--- config.mk ---
export PLATFORM = asap7
export DESIGN_NAME = if_stage
export DESIGN_NICKNAME = d
export VERILOG_FILES = /design/src/rtl/if_stage.sv
export SDC_FILE = /design/constraint.sdc
export NUM_CORES = 1
export LEC_CHECK = 0
export ABC_AREA = 1
export BUFFER_PORTS_ARGS = -buffer_cell BUFx2_ASAP7_75t_R
export CORE_MARGIN = 1.5
export CORE_UTILIZATION = 30
export CORNER = WC
export CTS_CLUSTER_DIAMETER = 50
export CTS_CLUSTER_SIZE = 24
export DETAILED_ROUTE_END_ITERATION = 8
export PLACE_DENSITY = 0.53
export SLEW_MARGIN = 20
export SYNTH_ARGS = -nofsm -noshare
export SYNTH_HDL_FRONTEND = slang
export SYNTH_SLANG_ARGS = --single-unit
--- constraint.sdc ---
# times in ps, capacitances in fF
create_clock -name Clk -period 915 [get_ports Clk]
set_clock_uncertainty 10 [all_clocks]
set_input_delay 137.25 -clock Clk [delete_from_list [all_inputs] [get_ports Clk]]
set_output_delay 137.25 -clock Clk [all_outputs]
set_load 1 [all_outputs]
--- src/rtl/if_stage.sv ---
// ============================================================================
//  Module   : if_stage
//  Purpose  : Instruction-fetch stage with the IF/ID pipeline register.
//             Optional performance counters are enabled with `PERF_CNT_EN.
//  Revision : 1.0  initial release
// ============================================================================
`default_nettype none

module if_stage #(
    parameter logic [31:0] RESET_PC  = 32'h0000_0000,
    parameter logic [31:0] NOP_INSTR = 32'h0000_0013
) (
    input  logic        Clk,
    input  logic        Reset,
    input  logic        Stall,
    input  logic        Redirect,
    input  logic [31:0] RedirTarget,
    output logic [31:0] Iaddr,
    input  logic [31:0] IM_Instr,
    output logic [31:0] IF_ID_PC,
    output logic [31:0] IF_ID_Instr,
    output logic        IF_ID_Valid
`ifdef PERF_CNT_EN
    ,
    output logic [31:0] StallCnt,
    output logic [31:0] FlushCnt
`endif
);

    localparam logic [31:0] c_PC_STEP    = 32'h0000_0004;
    localparam logic [31:0] c_ALIGN_MASK = 32'hFFFF_FFFC;

    logic [31:0] r_pc;
    logic [31:0] r_if_id_pc;
    logic [31:0] r_if_id_instr;
    logic        r_if_id_valid;

    logic [31:0] w_redir_pc;

    // Low two target bits are discarded: fetches are always word aligned.
    assign w_redir_pc = RedirTarget & c_ALIGN_MASK;

    // Priority: a redirect from an older branch kills whatever stall is pending.
    always_ff @(posedge Clk or posedge Reset) begin
        if (Reset) begin
            r_pc          <= RESET_PC;
            r_if_id_pc    <= 32'h0000_0000;
            r_if_id_instr <= NOP_INSTR;
            r_if_id_valid <= 1'b0;
        end else if (Redirect) begin
            r_pc          <= w_redir_pc;
            r_if_id_pc    <= 32'h0000_0000;
            r_if_id_instr <= NOP_INSTR;
            r_if_id_valid <= 1'b0;
        end else if (!Stall) begin
            r_pc          <= r_pc + c_PC_STEP;
            r_if_id_pc    <= r_pc;
            r_if_id_instr <= IM_Instr;
            r_if_id_valid <= 1'b1;
        end
    end

    assign Iaddr       = r_pc;
    assign IF_ID_PC    = r_if_id_pc;
    assign IF_ID_Instr = r_if_id_instr;
    assign IF_ID_Valid = r_if_id_valid;

`ifdef PERF_CNT_EN
    logic [31:0] r_stall_cnt;
    logic [31:0] r_flush_cnt;

    // Saturating counters; only Reset clears them.
    always_ff @(posedge Clk or posedge Reset) begin
        if (Reset) begin
            r_stall_cnt <= 32'h0000_0000;
            r_flush_cnt <= 32'h0000_0000;
        end else begin
            if (Stall && !Redirect && (r_stall_cnt != 32'hFFFF_FFFF))
                r_stall_cnt <= r_stall_cnt + 32'h0000_0001;
            if (Redirect && (r_flush_cnt != 32'hFFFF_FFFF))
                r_flush_cnt <= r_flush_cnt + 32'h0000_0001;
        end
    end

    assign StallCnt = r_stall_cnt;
    assign FlushCnt = r_flush_cnt;
`endif

endmodule

`default_nettype wire

--- asap7_excerpts/config.mk ---
# From asap7/config.mk (excerpt)
# A value set with ?= is a default, which the design's own settings replace.
export DONT_USE_CELLS          = *x1p*_ASAP7* *xp*_ASAP7*
export DONT_USE_CELLS          += SDF* ICG*
export IO_PLACER_H             ?= M4
export IO_PLACER_V             ?= M5
export PLACE_DENSITY ?= 0.60
export MIN_ROUTING_LAYER       ?= M2
export MIN_CLK_ROUTING_LAYER   ?= M4
export MAX_ROUTING_LAYER       ?= M7
--- asap7_excerpts/tech.lef ---
# From asap7/lef/asap7_tech_1x_201209.lef (excerpt)
LAYER M1
  TYPE ROUTING ;
  DIRECTION VERTICAL ;
  PITCH 0.036 ;
  WIDTH 0.018 ;
END M1
LAYER M2
  TYPE ROUTING ;
  DIRECTION HORIZONTAL ;
  WIDTH 0.018 ;
  PITCH 0.045 0.036 ;
END M2
LAYER M3
  TYPE ROUTING ;
  DIRECTION VERTICAL ;
  PITCH 0.036 ;
  WIDTH 0.018 ;
END M3
LAYER M4
  TYPE ROUTING ;
  DIRECTION HORIZONTAL ;
  PITCH 0.048 ;
  WIDTH 0.024 ;
END M4
LAYER M5
  TYPE ROUTING ;
  DIRECTION VERTICAL ;
  PITCH 0.048 ;
  WIDTH 0.024 ;
END M5
LAYER M6
  TYPE ROUTING ;
  DIRECTION HORIZONTAL ;
  PITCH 0.064 ;
  WIDTH 0.032 ;
END M6
LAYER M7
  TYPE ROUTING ;
  DIRECTION VERTICAL ;
  PITCH 0.064 ;
  WIDTH 0.032 ;
  TYPE ROUTING ;
  DIRECTION VERTICAL ;
END M7
# From asap7/lef/asap7sc7p5t_28_R_1x_220121a.lef (excerpt)
SITE asap7sc7p5t
  CLASS CORE ;
  SIZE 0.054 BY 0.270 ;
END asap7sc7p5t
--- asap7_excerpts/setRC.tcl ---
# From asap7/setRC.tcl (excerpt)
# kohm/um and fF/um, for estimates until the routed wires are extracted.
set_layer_rc -layer M2 -resistance 4.62311E-02 -capacitance 1.84542E-01
set_layer_rc -layer M3 -resistance 3.63251E-02 -capacitance 1.53955E-01
set_layer_rc -layer M4 -resistance 2.03083E-02 -capacitance 1.89434E-01
set_layer_rc -layer M5 -resistance 1.93005E-02 -capacitance 1.71593E-01
set_layer_rc -layer M6 -resistance 1.18619E-02 -capacitance 1.76146E-01
set_layer_rc -layer M7 -resistance 1.25311E-02 -capacitance 1.47030E-01
set_wire_rc -signal -resistance 3.23151E-02 -capacitance 1.73323E-01
set_wire_rc -clock -resistance 5.13971E-02 -capacitance 1.44549E-01
--- asap7_excerpts/cells.lib ---
/* Parts of the Liberty data used for synthesis and timing (excerpt, values as in the source).
   Cells: for some kinds of gate, the type with the most total area after synthesis (run 1). Some
   cells of the worst setup path after synthesis (run 1) are included. Delay tables are given for
   some arcs of that path. Where several tables fit an arc's edges, the slowest sets its delay;
   tables that set no delay on this path are left out. Further tables are examples, with their first
   few index points only. Units and nominal conditions, the same in each file, are given once. Other
   cells, attributes and tables are omitted. */
/* asap7/lib/NLDM/asap7sc7p5t_AO_RVT_SS_nldm_211120.lib.gz */
library (asap7sc7p5t_AO_RVT_SS_nldm_211120) {
  delay_model : table_lookup;
  capacitive_load_unit (1,ff);
  leakage_power_unit : "1pW";
  time_unit : "1ps";
  voltage_unit : "1V";
  nom_temperature : 100;
  nom_voltage : 0.63;
  operating_conditions (PVT_0P63V_100C) {
    process : 1;
    temperature : 100;
    voltage : 0.63;
  }
  power_lut_template (power_template_7x7_x1) {
    variable_1 : input_transition_time;
    variable_2 : total_output_net_capacitance;
  }
  cell (AO22x1_ASAP7_75t_R) {
    area : 0.13122;
    leakage_power () {
      value : 1510.12;
    }
    pin (Y) {
      direction : output;
      function : "(A1 * A2) + (B1 * B2)";
      internal_power () {
        related_pin : "B2";
        when : "(!A1 * !A2 * B1)";
        rise_power (power_template_7x7_x1) {
          index_1 ("5, 10");
          index_2 ("0.72, 1.44");
          values ( \
            "0.0840457, 0.0871808", \
            "0.0824583, 0.0854014" \
          );
        }
      }
    }
    pin (A1) {
      direction : input;
      capacitance : 0.347415;
    }
    pin (A2) {
      direction : input;
      capacitance : 0.380679;
    }
    pin (B1) {
      direction : input;
      capacitance : 0.36981;
    }
    pin (B2) {
      direction : input;
      capacitance : 0.395381;
    }
  }
}
/* asap7/lib/NLDM/asap7sc7p5t_INVBUF_RVT_SS_nldm_220122.lib.gz */
library (asap7sc7p5t_INVBUF_RVT_SS_nldm_211120) {
  cell (INVx1_ASAP7_75t_R) {
    area : 0.04374;
    leakage_power () {
      value : 707.158;
    }
    pin (Y) {
      direction : output;
      function : "!A";
    }
    pin (A) {
      direction : input;
      capacitance : 0.578766;
    }
  }
}
/* asap7/lib/NLDM/asap7sc7p5t_OA_RVT_SS_nldm_211120.lib.gz */
library (asap7sc7p5t_OA_RVT_SS_nldm_211120) {
  lu_table_template (delay_template_7x7_x1) {
    variable_1 : input_net_transition;
    variable_2 : total_output_net_capacitance;
  }
  cell (OA211x2_ASAP7_75t_R) {
    area : 0.11664;
    pin (Y) {
      direction : output;
      function : "(A1 * B * C) + (A2 * B * C)";
      timing () {
        related_pin : "B";
        timing_sense : positive_unate;
        timing_type : combinational;
        when : "(A1 * A2 * C)";
        cell_fall (delay_template_7x7_x1) {
          index_1 ("5, 10, 20, 40, 80, 160, 320");
          index_2 ("1.44, 2.88, 5.76, 11.52, 23.04, 46.08, 92.16");
          values ( \
            "52.6754, 58.8834, 68.6641, 84.8274, 114.046, 170.411, 282.341", \
            "54.3689, 60.5942, 70.3764, 86.6268, 115.854, 172.225, 284.156", \
            "57.5715, 63.7942, 73.5612, 89.8033, 119.07, 175.448, 287.356", \
            "64.5959, 70.8144, 80.6286, 96.8584, 126.142, 182.533, 294.458", \
            "79.7972, 85.8514, 95.6142, 111.83, 141.093, 197.478, 309.389", \
            "105.545, 112.206, 122.343, 138.857, 168.102, 224.511, 336.308", \
            "141.372, 148.87, 160.256, 177.742, 207.79, 264.297, 376.009" \
          );
        }
      }
    }
    pin (A1) {
      direction : input;
      capacitance : 0.452518;
    }
    pin (A2) {
      direction : input;
      capacitance : 0.481403;
    }
    pin (B) {
      direction : input;
      capacitance : 0.364942;
    }
    pin (C) {
      direction : input;
      capacitance : 0.375156;
    }
  }
}
/* asap7/lib/NLDM/asap7sc7p5t_SEQ_RVT_SS_nldm_220123.lib */
library (asap7sc7p5t_SEQ_RVT_SS_nldm_220123) {
  power_lut_template (passive_power_template_7x1) {
    variable_1 : input_transition_time;
  }
  cell (DFFASRHQNx1_ASAP7_75t_R) {
    area : 0.37908;
    leakage_power () {
      value : 4004.39;
    }
    pin (QN) {
      direction : output;
      function : "IQN";
    }
    pin (CLK) {
      direction : input;
      capacitance : 0.433982;
      internal_power () {
        when : "(!D * !RESETN * !SETN * !QN)";
        rise_power (passive_power_template_7x1) {
          index_1 ("5, 10");
          values ( \
            "0.212268, 0.210696" \
          );
        }
      }
    }
    pin (D) {
      direction : input;
      capacitance : 0.527811;
    }
    pin (RESETN) {
      direction : input;
      capacitance : 0.704025;
    }
    pin (SETN) {
      direction : input;
      capacitance : 1.02641;
    }
    ff (IQN,IQNN) {
      clear : "!SETN";
      clocked_on : "CLK";
      next_state : "!D";
      preset : "!RESETN";
    }
  }
}
/* asap7/lib/NLDM/asap7sc7p5t_SIMPLE_RVT_SS_nldm_211120.lib.gz */
library (asap7sc7p5t_SIMPLE_RVT_SS_nldm_211120) {
  lu_table_template (delay_template_7x7_x1) {
    variable_1 : input_net_transition;
    variable_2 : total_output_net_capacitance;
  }
  cell (NOR2x1_ASAP7_75t_R) {
    area : 0.08748;
    pin (Y) {
      direction : output;
      function : "(!A * !B)";
      timing () {
        related_pin : "A";
        timing_sense : negative_unate;
        timing_type : combinational;
        cell_rise (delay_template_7x7_x1) {
          index_1 ("5, 10, 20, 40, 80, 160, 320");
          index_2 ("0.72, 1.44, 2.88, 5.76, 11.52, 23.04, 46.08");
          values ( \
            "13.9447, 18.5948, 27.7935, 46.1048, 82.6606, 155.765, 301.882", \
            "15.5768, 20.2614, 29.4979, 47.8339, 84.4189, 157.523, 303.64", \
            "18.4022, 23.1218, 32.4145, 50.7577, 87.365, 160.451, 306.575", \
            "22.2957, 27.9085, 37.6717, 56.067, 92.5607, 165.852, 312.005", \
            "26.8562, 33.9783, 45.6601, 66.0198, 102.768, 176.001, 321.897", \
            "31.4828, 40.9986, 56.349, 81.5461, 122.905, 196.282, 341.894", \
            "34.6355, 47.5962, 68.7047, 101.421, 152.659, 235.855, 382.04" \
          );
        }
      }
    }
    pin (A) {
      direction : input;
      capacitance : 0.940205;
    }
    pin (B) {
      direction : input;
      capacitance : 0.955654;
    }
  }
}
; The excerpt's cells in the synthesized netlist (run 1)
[synth_cells_by_type]
columns = lib_cell, n, total_area_um2
row1 = DFFASRHQNx1, 94, 35.634
row2 = AO22x1, 57, 7.480
row3 = INVx1, 110, 4.811
row4 = NOR2x1, 50, 4.374
row5 = OA211x2, 9, 1.050
row6 = other types (26), 212, 21.783
row7 = total, 532, 75.131

; Slew, load and delay along the worst setup path after synthesis (run 1)
; OpenSTA, ideal clock, no wires.
[synth_path_start]
path_kind = input to register
input_arrival_ps = 137.2
[synth_path_arcs]
columns = lib_cell, pins, edges, in_slew_ps, fanout, load_fF, arc_delay_ps
row1 = BUFx3, A->Y, fall->fall, 0.0, 10, 6.89, 34.2
row2 = NOR2x1, A->Y, fall->rise, 30.0, 2, 1.09, 23.0
row3 = INVx1, A->Y, rise->fall, 25.6, 4, 2.62, 25.1
row4 = BUFx6f, A->Y, fall->fall, 31.0, 10, 10.10, 40.2
row5 = OA211x2, B->Y, fall->fall, 24.4, 1, 1.06, 57.5
row6 = AOI21x1, B->Y, fall->rise, 22.6, 1, 0.53, 18.8
[synth_path_end]
t_arrival_ps = 336.0
required_time_ps = 866.4
setup_slack_ps = 530.4

==> summary.txt, run 1 <==
Placed design
  • DP HPWL: 1.45 mm
  • GPL Wtd Cong: 0.531
  • Placement-stage cell area: 92.6 µm²
  • Place WS: 371 ps
  • Port Buf Inserts: 160

Clock network
  • Clock-pin transition on the worst setup and hold timing paths: 44 ps
  • # Post-CTS Setup Buffers: 0
  • CTS sink cnt: 94
  • Root buffer cell: BUFx4
  • CTS Buffer Depth: 2
  • Worst-Skew Late Latency: 99 ps
  • TritonCTS clock tree: done
  • H-tree depth: 3
  • Post-CTS sizing: 0
  • CTS buffer count: 9
  • Hold-fix buffers, CTS: 0

Synth
  • Synth Instances: 532
  • Mapped Area: 75.1 µm²
  • Yosys cell types: 31
  • Post-synthesis sequential area ratio: 0.474
  • Cell taking the most area after synthesis: DFFASRHQNx1
  • Dominant cells by area after synthesis: DFFASRHQNx1 47%, AO22x1 10%, INVx1 6.4%, NAND2x1 6.2%, OAI21x1 5.9%
  • Commonest cells in the netlist: 110 x INVx1, 94 x DFFASRHQNx1, 57 x AO22x1
  • Syn_area_per_cell: 0.141 µm²
  • Share of the synthesized area in the top cell type: 0.474
  • Main synth FF type: DFFASRHQNx1
  • Count leader, synth: INVx1
  • Register bit total from synthesis: 94
  • Async S/R FF share, synth: 1.00
  • Yosys warning count: 1

Pwr
  • Sw frac: 0.366
  • Logic pwr share: 0.266
  • Leak Pwr: 0.805 µW
  • Clock share of power: 0.298
  • Flop pwr share: 0.436
  • NetSw: 71.2 µW
  • Pwr dens: 2050 mW/mm²
  • P_int: 122 µW
  • Overall Power: 195 µW
  • Max VDD drop: 578 µV

Die
  • Initial Util: 0.304
  • I/O pins: 165
  • # rows: 58
  • Die width: 18.8 µm
  • Die area: 354 µm²
  • Core area: 247 µm²
  • Die Ht: 18.8 µm

STA
  • Hold slack: 52.4 ps
  • Final worst slack: 449 ps
  • RSZ-0062 raised after global routing: false
  • Slew Limit Headroom: 0.333
  • Fin crit period: 466 ps
  • Max-slew violations: 0
  • Final setup viols: 0
  • Fin Setup TNS: 0 ps
  • Fmax: 2.15 GHz
  • Final hold vios: 0
  • Worst Tran Pin Value: 213 ps
  • Period utilization: 0.509

Critical path
  • Worst setup EP type: output port
  • R2R depth: 7
  • RR Startpoint: Iaddr[10]
  • Worst EP required: 768 ps
  • Max FO, Critical Path: 4
  • Startpoint types: flop
  • CP Class: flop to output port
  • Flop2flop setup slack: 491 ps
  • Crit path DAT: 319 ps
  • FF-to-FF End: Iaddr[20]

Hold path
  • Hold Path End: Iaddr[10]
  • Worst Hold Class: input pin to flop
  • Hold_sp: RedirTarget[10]
  • Hold Path Stages: 3

Global route
  • Vias in the first global route: 5,091
  • Overall routing resource usage: 0.0655
  • Pin count of the biggest net entering global routing: 74
  • First-pass GRT wire length: 2.94 mm
  • Global route overflow: 0

Detailed routing
  • Post-DR vias/cell: 6.27
  • First-pass DRT Iterations: 4
  • Residual DRC: 0
  • Per-cell routed wire length: 2.15 µm
  • Post-Route WL: 1.93 mm
  • Total vias in the final route: 5,614
  • Routed Antenna Nets: 0
  • Initial drt markers: 96

Status
  • Status: complete, no violations

Cells and area
  • Area Growth Syn to Fin: 26.2%
  • NumNets Final: 842
  • Share of cells above drive strength 1: 0.306
  • Post-Layout Inst Area: 94.8 µm²
  • Diode count: 0

Flow run
  • Total of max-cap violations: 0
registers in the layout (all words and copies together) (netlist names):
signal and cells:
IF_ID_Instr 32, IF_ID_PC 31, Iaddr 30, IF_ID_Valid 1
power groups by stage:
stage                     clock network (µW)  logic, µW  registers (µW)
after floorplan                            0       35.9            86.1
after global placement                     0       52.3            87.0
after detailed placement                   0       52.3            87.1
after CTS                               59.4       52.5            84.9
after global routing                    62.0       55.6            85.4
final                                   58.0       51.7            84.8
cell usage in the layout, fill, tap and decap left out:
| cell | instances |
|---|---|
| BUFx2 | 162 |
| INVx1 | 107 |
| DFFASRHQNx1 | 94 |
| TIEHIx1 | 94 |
| AO22x1 | 57 |
| NAND2x1 | 53 |
| NOR2x1 | 50 |
| OAI21x1 | 38 |
| AOI21x1 | 17 |
| AO21x1 | 11 |
| OR2x2 | 11 |
| NOR2x2 | 9 |
| OA211x2 | 9 |
| BUFx4 | 9 |
| NAND2x2 | 7 |
| AND3x1 | 6 |
| OA21x2 | 6 |
| INVx2 | 5 |
| OR3x1 | 4 |
| AND2x2 | 3 |
| OAI22x1 | 3 |
| OA22x2 | 3 |
| BUFx5 | 3 |
| NAND3x1 | 2 |
| AO31x2 | 2 |
| INVx4 | 2 |
| TIELOx1 | 2 |
| INVx3 | 2 |
| CKINVDCx5p33 | 2 |
| AOI211x1 | 1 |
| AO32x1 | 1 |
| AOI22x1 | 1 |
| AND2x4 | 1 |
| BUFx8 | 1 |
| BUFx10 | 1 |
worst max-delay path, cell delays in order, from the launching register on:
cell and delay [ps]:
DFFASRHQNx1 131, INVx1 50, BUFx2 41
worst max-delay path by stage:
stage / to / cells past startpoint / startpoint / slack (ps)
final: Iaddr[9] / 2 / Iaddr[9] / 449
after CTS: Iaddr[9] / 2 / Iaddr[9] / 439
after global placement: Iaddr[21] / 7 / Stall / 372
after detailed placement: Iaddr[21] / 7 / Stall / 371
after global routing: Iaddr[9] / 2 / Iaddr[9] / 429
after floorplan: IF_ID_Instr[0] / 1 / Reset / 189
cell families (layout without fill, tap and decap cells):
kind of cell,Yosys count,in the layout,synth area share
and+or+nand+nor,146,146,0.185
buffers and inverters,141,294,0.0959
AOI/OAI and AO/OA,149,149,0.244
other,2,96,0.00116
DFF,94,94,0.474
routing by layer:
metal,vias up,global-route usage,wire length [µm]
M7,-,0,0
M6,0,0,0
M5,0,0.0270,101
M4,83,0.0229,137
M3,285,0.116,851
M2,3163,0.158,838
M1,2083,-,-
area by class of cell:
class / instances / area, µm²
multi-input combinational: 295 / 32.2
timing repair buffer: 165 / 12.2
tie: 96 / 4.20
fill: 1313 / 152
clock buffer: 11 / 1.30
sequential: 94 / 35.6
tap: 116 / 3.38
inverter: 113 / 5.06
clock inverter: 5 / 0.875
stage by stage:
stage	util	std cells
after global routing	0.384	895
after CTS	0.384	895
after floorplan	-	626
final	0.384	895
after global placement	0.375	879
after detailed placement	0.375	879
Note: power is estimated with default switching activity, not from simulation.
==> run 2: changes to the inputs <==
--- a/config.mk
+++ b/config.mk
@@ -5,7 +5,7 @@
 export SDC_FILE = /design/constraint.sdc
 export NUM_CORES = 1
 export LEC_CHECK = 0
-export ABC_AREA = 1
+export ABC_AREA = 0
 export BUFFER_PORTS_ARGS = -buffer_cell BUFx2_ASAP7_75t_R
 export CORE_MARGIN = 1.5
 export CORE_UTILIZATION = 30
==> constraint.sdc (replaced) <==
# times in ps, capacitances in fF
create_clock -name Clk -period 435 [get_ports Clk]
set_clock_uncertainty 10 [all_clocks]
set_input_delay 65.25 -clock Clk [delete_from_list [all_inputs] [get_ports Clk]]
set_output_delay 65.25 -clock Clk [all_outputs]
set_load 1 [all_outputs]
==> summary.txt, run 2 <==
Synth
  • Synth Instances: 559 (+5.1%)
  • Main synth FF type: DFFASRHQNx1
  • Register bit total from synthesis: 94 (unchanged)
  • Compound-gate portion of the synthesized area: 0.154 (-0.0898)
  • Share of the synthesized area in the top cell type: 0.481 (+0.00634)
  • Yosys cell types: 24 (-23%)
  • Commonest cells in the netlist: 100 x INVx1, 94 x DFFASRHQNx1, 71 x AND2x2
  • Simple-Gate Fraction of Synth Area: 0.214 (+0.0290)
  • Count leader, synth: INVx1
  • Cell taking the most area after synthesis: DFFASRHQNx1
  • Mapped Area: 74.1 µm² (-1.3%)
  • Post-synthesis xor/xnor area fraction: 0.0281 (+0.0281)
  • Post-synthesis adder-cell area fraction: 0 (unchanged)
  • Yosys warning count: 1 (unchanged)
  • Syn_area_per_cell: 0.133 µm² (-6.1%)
  • Dominant cells by area after synthesis: DFFASRHQNx1 48%, AND2x2 8.4%, BUFx2 6.2%, AO21x1 6.1%, INVx1 5.9%
  • Largest family of logic cells by synthesized area: simple AND/OR/NAND/NOR gates
  • Post-synthesis sequential area ratio: 0.481 (+0.00634)
  • Async S/R FF share, synth: 1.00 (unchanged)

Clock network
  • CTS sink cnt: 94 (unchanged)
  • CTS Buffer Depth: 2 (unchanged)
  • Root buffer cell: BUFx4
  • TritonCTS clock tree: done
  • CTS buffer count: 9 (unchanged)
  • Clock-pin transition on the worst setup and hold timing paths: 46 ps (+2 ps)
  • H-tree depth: 3 (unchanged)
  • Worst-Skew Late Latency: 97 ps (about the same)

Placed design
  • Placement-stage cell area: 93.0 µm² (+0.35%)
  • DP HPWL: 1.47 mm (+1.6%)
  • Port Buf Inserts: 160 (unchanged)
  • GPL Wtd Cong: 0.526 (-0.90%)
  • Place WS: -27.6 ps (-399 ps)

STA
  • Worst Tran Pin Value: 179 ps (-33.9 ps)
  • Slew Limit Headroom: 0.439 (+0.106)
  • Final setup viols: 17 (+17)
  • Final hold vios: 0 (unchanged)
  • Period utilization: 1.07
  • Final worst slack: -30.4 ps (-479 ps)
  • Fin crit period: 465 ps
  • RSZ-0062 raised after global routing: true
  • Max-slew violations: 0 (unchanged)
  • Fmax: 2.15 GHz

Detailed routing
  • Per-cell routed wire length: 1.95 µm (-9.3%)
  • Post-Route WL: 1.91 mm (-0.99%)
  • Post-DR vias/cell: 5.94 (-5.4%)
  • First-pass DRT Iterations: 4 (unchanged)
  • Routed Antenna Nets: 0 (unchanged)
  • Residual DRC: 0 (unchanged)
  • Initial drt markers: 121 (+26%)
  • Total vias in the final route: 5,800 (+3.3%)

Cells and area
  • Post-Layout Inst Area: 98.0 µm² (+3.3%)
  • Max reg flops: 32 (unchanged)
  • Filler cell count: 1,287 (-2.0%)
  • Share of cells above drive strength 1: 0.488 (+0.182)
  • Most frequent cells in the layout: 248 x BUFx2, 97 x INVx1, 94 x DFFASRHQNx1, 94 x TIEHIx1, 71 x AND2x2
  • NumNets Final: 926 (+10%)
  • Util after Layout: 0.406 (+0.0225)
  • Area Growth Syn to Fin: 32.1%
  • Commonest non-fill, non-tap cell in the layout: BUFx2
  • Diode count: 0 (unchanged)

Die
  • I/O pins: 165 (unchanged)
  • Core area: 241 µm² (-2.4%)
  • # rows: 57 (-1.7%)
  • Die area: 350 µm² (-1.1%)
  • Initial Util: 0.308 (+0.00336)
  • Die width: 18.7 µm (-0.56%)
  • Die Ht: 18.7 µm (-0.56%)

Critical path
  • Worst setup EP type: flop
  • RR Startpoint: Iaddr[6]
  • CP dominant cell by count: OR4x1
  • Flop2flop setup slack: -30 ps (-522 ps)
  • Startpoint types: flop
  • Stages on the worst setup path: 5 (+3)
  • Max FO, Critical Path: 4 (unchanged)
  • Worst EP required: 516 ps (-252 ps)
  • Worst path max stage delay: 110 ps (-21 ps)
  • Cells along the critical path: OR4x1 > OR4x1 > OR4x1 > OR5x1 > OA211x2
  • Top delay family on crit path: simple AND/OR/NAND/NOR gates
  • R2R depth: 5 (-2)
  • Critical path's slowest cell: DFFASRHQNx1
  • FF-to-FF End: Iaddr[26]
  • CP Class: flop to flop
  • Crit path DAT: 546 ps (+227 ps)
  • CP Buf/Inv Count: 0 (-2)

Pwr
  • Logic pwr share: 0.290 (+0.024)
  • Max VDD drop: 1410 µV (+140%)
  • Pwr dens: 4110 mW/mm² (+100%)
  • Leak Pwr: 0.957 µW (+19%)
  • NetSw: 137 µW (+93%)
  • Flop pwr share: 0.422 (-0.014)
  • Clock share of power: 0.287 (-0.011)
  • P_int: 264 µW (+120%)
  • Sw frac: 0.341 (-0.0250)

Global route
  • Vias in the first global route: 5,357 (+5.2%)
  • Pin count of the biggest net entering global routing: 33 (-55%)
  • Overall routing resource usage: 0.0655 (about the same)
  • First-pass GRT wire length: 2.90 mm (-1.4%)
  • Global route overflow: 0 (unchanged)

Hold path
  • Worst Hold Class: input pin to flop
  • Hold_sp: IM_Instr[27]
  • Hold Path End: IF_ID_Instr[27]
  • Hold Path Stages: 3 (unchanged)

Status
  • Status: finished, violations left
  • Failing checks: setup timing

Flow run
  • Total of max-cap violations: 0 (unchanged)
-- run 2: cell type report --
cell class | instances | area (µm²) | area share
clock inverter | 6 | 0.539 | 0.00551
tap | 114 | 3.32 | 0.0339
sequential | 94 | 35.6 | 0.364
tie | 96 | 4.20 | 0.0429
clock buffer | 10 | 1.12 | 0.0115
multi-input combinational | 299 | 29.4 | 0.300
inverter | 100 | 4.46 | 0.0455
timing repair buffer | 258 | 19.3 | 0.197
-- run 2: logic make-up after synthesis --
logic type / after synthesis
buffers and inverters: 164
AND/OR/NAND/NOR: 176
XOR/XNOR: 13
AO/OA/AOI/OAI: 110
flip-flops: 94
other: 2
-- run 2: worst max path at each step --
stage,slack [ps],end,start
after floorplan,-86,Iaddr[26],Iaddr[3]
after global placement,-21,Iaddr[26],Iaddr[6]
after detailed placement,-28,Iaddr[26],Iaddr[6]
after CTS,-30,Iaddr[26],Iaddr[6]
after global routing,-35,Iaddr[26],Iaddr[6]
final,-30,Iaddr[26],Iaddr[6]
-- run 2: tightest hold or removal path: stages --
cell	delay, ps
BUFx2	23
AO21x1	30
AND2x2	28
-- run 2: per-layer routing --
layer | up-vias | wire, µm | global-route usage
M7 | - | 0 | 0
M6 | 0 | 0 | 0
M5 | 0 | 83 | 0.0203
M4 | 83 | 159 | 0.0249
M3 | 301 | 818 | 0.116
M2 | 3172 | 847 | 0.163
M1 | 2244 | - | -
-- run 2: power groups by stage --
stage               logic [µW]  clock network (µW)  registers (µW)
global placement           113                   0             174
CTS                        116                 120             170
detailed placement         113                   0             174
floorplan                 73.6                   0             177
finish                     117                 116             170
global route               125                 125             171
-- run 2: timing repair --
action / 4_1_cts / 5_1_grt
hold buffers: 23 / 19
endpoints found under the setup margin: 20 / 21
setup buffers: 1 / 2
endpoints found under the hold margin: 47 / 23
pin swaps: 4 / 3
gates resized for setup: 0 / 1
-- run 2: through the flow --
stage	power (µW)	std cells	hold slack (ps)	setup TNS, ps
finish	402	977	7.43	-260
global route	421	977	0.0872	-431
CTS	406	956	0.0314	-239
detailed placement	287	916	87.9	-165
global placement	287	916	87.4	-92.0
floorplan	251	653	57.7	-330
==> run 3: changes to the inputs <==
--- a/config.mk
+++ b/config.mk
@@ -13,8 +13,10 @@
 export CTS_CLUSTER_DIAMETER = 50
 export CTS_CLUSTER_SIZE = 24
 export DETAILED_ROUTE_END_ITERATION = 8
+export HOLD_SLACK_MARGIN = 12.0
 export PLACE_DENSITY = 0.53
 export SLEW_MARGIN = 20
 export SYNTH_ARGS = -nofsm -noshare
 export SYNTH_HDL_FRONTEND = slang
 export SYNTH_SLANG_ARGS = --single-unit
+export TNS_END_PERCENT = 50
==> summary.txt, run 3 (synthesis results as in run 2) <==
Flow run
  • Total of max-cap violations: 0 (unchanged)

Global route
  • Most Used Layer, Global Route: M2
  • GRT M2 Usage: 0.164 (+0.00109)
  • Overall routing resource usage: 0.0670 (+0.00145)
  • Global route overflow: 0 (unchanged)
  • First-pass GRT wire length: 3.00 mm (+3.3%)
  • Pin count of the biggest net entering global routing: 61 (+85%)
  • Vias in the first global route: 5,727 (+6.9%)
  • M3 Use GR: 0.124 (+0.00763)
  • M4 usage: 0.0218 (-0.00314)

Cells and area
  • Area Growth Syn to Fin: 37.0%
  • Most frequent cells in the layout: 282 x BUFx2, 97 x INVx1, 94 x DFFASRHQNx1, 94 x TIEHIx1, 71 x AND2x2
  • Commonest non-fill, non-tap cell in the layout: BUFx2
  • Diode count: 0 (unchanged)
  • Max reg flops: 32 (unchanged)
  • Share of cells above drive strength 1: 0.512 (+0.0243)
  • Filler cell count: 1,336 (+3.8%)
  • Post-Layout Inst Area: 102 µm² (+3.7%)
  • NumNets Final: 969 (+4.6%)

STA
  • Fin crit period: 459 ps (-6.16 ps)
  • Fin Setup TNS: -175 ps (+84.8 ps)
  • RSZ-0062 raised after global routing: true
  • Final hold vios: 0 (unchanged)
  • Final setup viols: 17 (unchanged)
  • Slew Limit Headroom: 0.484 (+0.0447)
  • Final worst slack: -24.2 ps (+6.16 ps)
  • Worst Tran Pin Value: 165 ps (-14.3 ps)
  • Fmax: 2.18 GHz (+1.3%)
  • Period utilization: 1.06 (-0.0142)
  • Max-slew violations: 0 (unchanged)

Pwr
  • Max VDD drop: 1450 µV (+2.5%)
  • Pwr dens: 4090 mW/mm² (-0.34%)
  • Overall Power: 416 µW (+3.3%)
  • Leak Pwr: 1.01 µW (+5.9%)

Critical path
  • Worst setup EP type: flop
  • Startpoint types: flop
  • Crit path DAT: 543 ps (-3 ps)
  • Flop2flop setup slack: -24 ps (+6 ps)
  • RR Startpoint: Iaddr[6]
  • CP Class: flop to flop
  • Worst EP required: 519 ps (+3 ps)
  • Max FO, Critical Path: 4 (unchanged)
  • Setup crit start: Iaddr[6]

Detailed routing
  • Residual DRC: 0 (unchanged)
  • Post-DR vias/cell: 6.00 (+1.1%)
  • Total vias in the final route: 6,123 (+5.6%)
  • Post-Route WL: 1.94 mm (+1.8%)
  • M2 Wirelength: 851 µm (+0.47%)
  • Routed Antenna Nets: 0 (unchanged)
  • M3 WL: 837 µm (+2.3%)
  • Wire length on M4: 173 µm (+8.8%)
  • First-pass DRT Iterations: 2 (-2)
  • Initial drt markers: 85 (-30%)
  • Per-cell routed wire length: 1.90 µm (-2.5%)

Clock network
  • CTS Buffer Depth: 2 (unchanged)
  • CTS buffer count: 9 (unchanged)
  • Clock-pin transition on the worst setup and hold timing paths: 45 ps (about the same)
  • H-tree depth: 3 (unchanged)
  • Worst-Skew Late Latency: 97 ps (about the same)
  • Root buffer cell: BUFx4
  • CTS sink cnt: 94 (unchanged)
  • TritonCTS clock tree: done

Die
  • Die area: 350 µm² (unchanged)
  • I/O pins: 165 (unchanged)
  • Core area: 241 µm² (unchanged)
  • Die width: 18.7 µm (unchanged)
  • Initial Util: 0.308 (unchanged)
  • Die Ht: 18.7 µm (unchanged)
  • # rows: 57 (unchanged)

Hold path
  • Hold_sp: Redirect
  • Worst Hold Class: input pin to flop

Placed design
  • GPL Wtd Cong: 0.537 (+2.1%)
  • Port Buf Inserts: 160 (unchanged)
  • DP HPWL: 1.46 mm (-0.99%)
  • Placement-stage cell area: 93.6 µm² (+0.74%)

Status
  • Failing checks: setup timing
  • Status: finished, violations left
## run 3: cell count changes in the layout (fill, tap and decap cells not counted), sizes merged
| cell | delta |
|---|---|
| BUF | +45 |
| INV | -2 |
## run 3: cell type report
class                   count  area [µm²]  area share
repair buffers            301        22.7       0.224
inverters                 100        4.46      0.0439
multi-input cells         299        29.4       0.290
well taps                 114        3.32      0.0327
flip-flops and latches     94        35.6       0.351
clock inverters             4       0.335     0.00330
tie cells                  96        4.20      0.0413
clock buffers              12        1.47      0.0145
## run 3: power breakdown
part | switching (µW) | total (µW) | leakage (µW) | internal, µW
logic | 57.4 | 123 | 0.773 | 65.0
registers | 8.64 | 170 | 0.209 | 161
clock network | 70.4 | 123 | 0.0310 | 52.4
total | 136 | 416 | 1.01 | 278
## run 3: final timing paths
check / to / depth (start not counted)
max reg2reg: Iaddr[26] / 5
max: Iaddr[26] / 5
min in group asynchronous: IF_ID_Instr[12] / 4
max in group asynchronous: Iaddr[18] / 5
min reg2reg: IF_ID_PC[1] / 2
min: Iaddr[29] / 3
## run 3: critical path, cell delays in order, from the launching register on
cell	delay, ps
DFFASRHQNx1	106
OR4x1	72
OR4x1	73
OR4x1	77
OR5x1	63
OA211x2	55
## run 3: repair_timing
action	CTS	global route
setup buffers	4	3
pin swaps	11	5
endpoints found under the setup margin	20	20
gates resized for setup	0	4
hold endpoints to repair	92	1
hold buffers	74	1
## run 3: layer usage
layer  part of all wire  up-vias
M1                    -     2330
M5                0.042        0
M3                 0.43      352
M6                    0        0
M2                 0.44     3360
M7                    0        -
M4                0.089       81
## run 3: stage by stage
step | setup WS (ps) | utilization | cells | hold WS [ps]
2_1_floorplan | -86.3 | - | 653 | 57.7
5_1_grt | -29.5 | 0.421 | 1020 | 14.2
3_5_place_dp | -30.6 | 0.389 | 922 | 87.2
6_report | -24.2 | 0.421 | 1020 | 18.6
3_3_place_gp | -30.6 | 0.389 | 922 | 86.9
4_1_cts | -21.5 | 0.420 | 1016 | 12.0
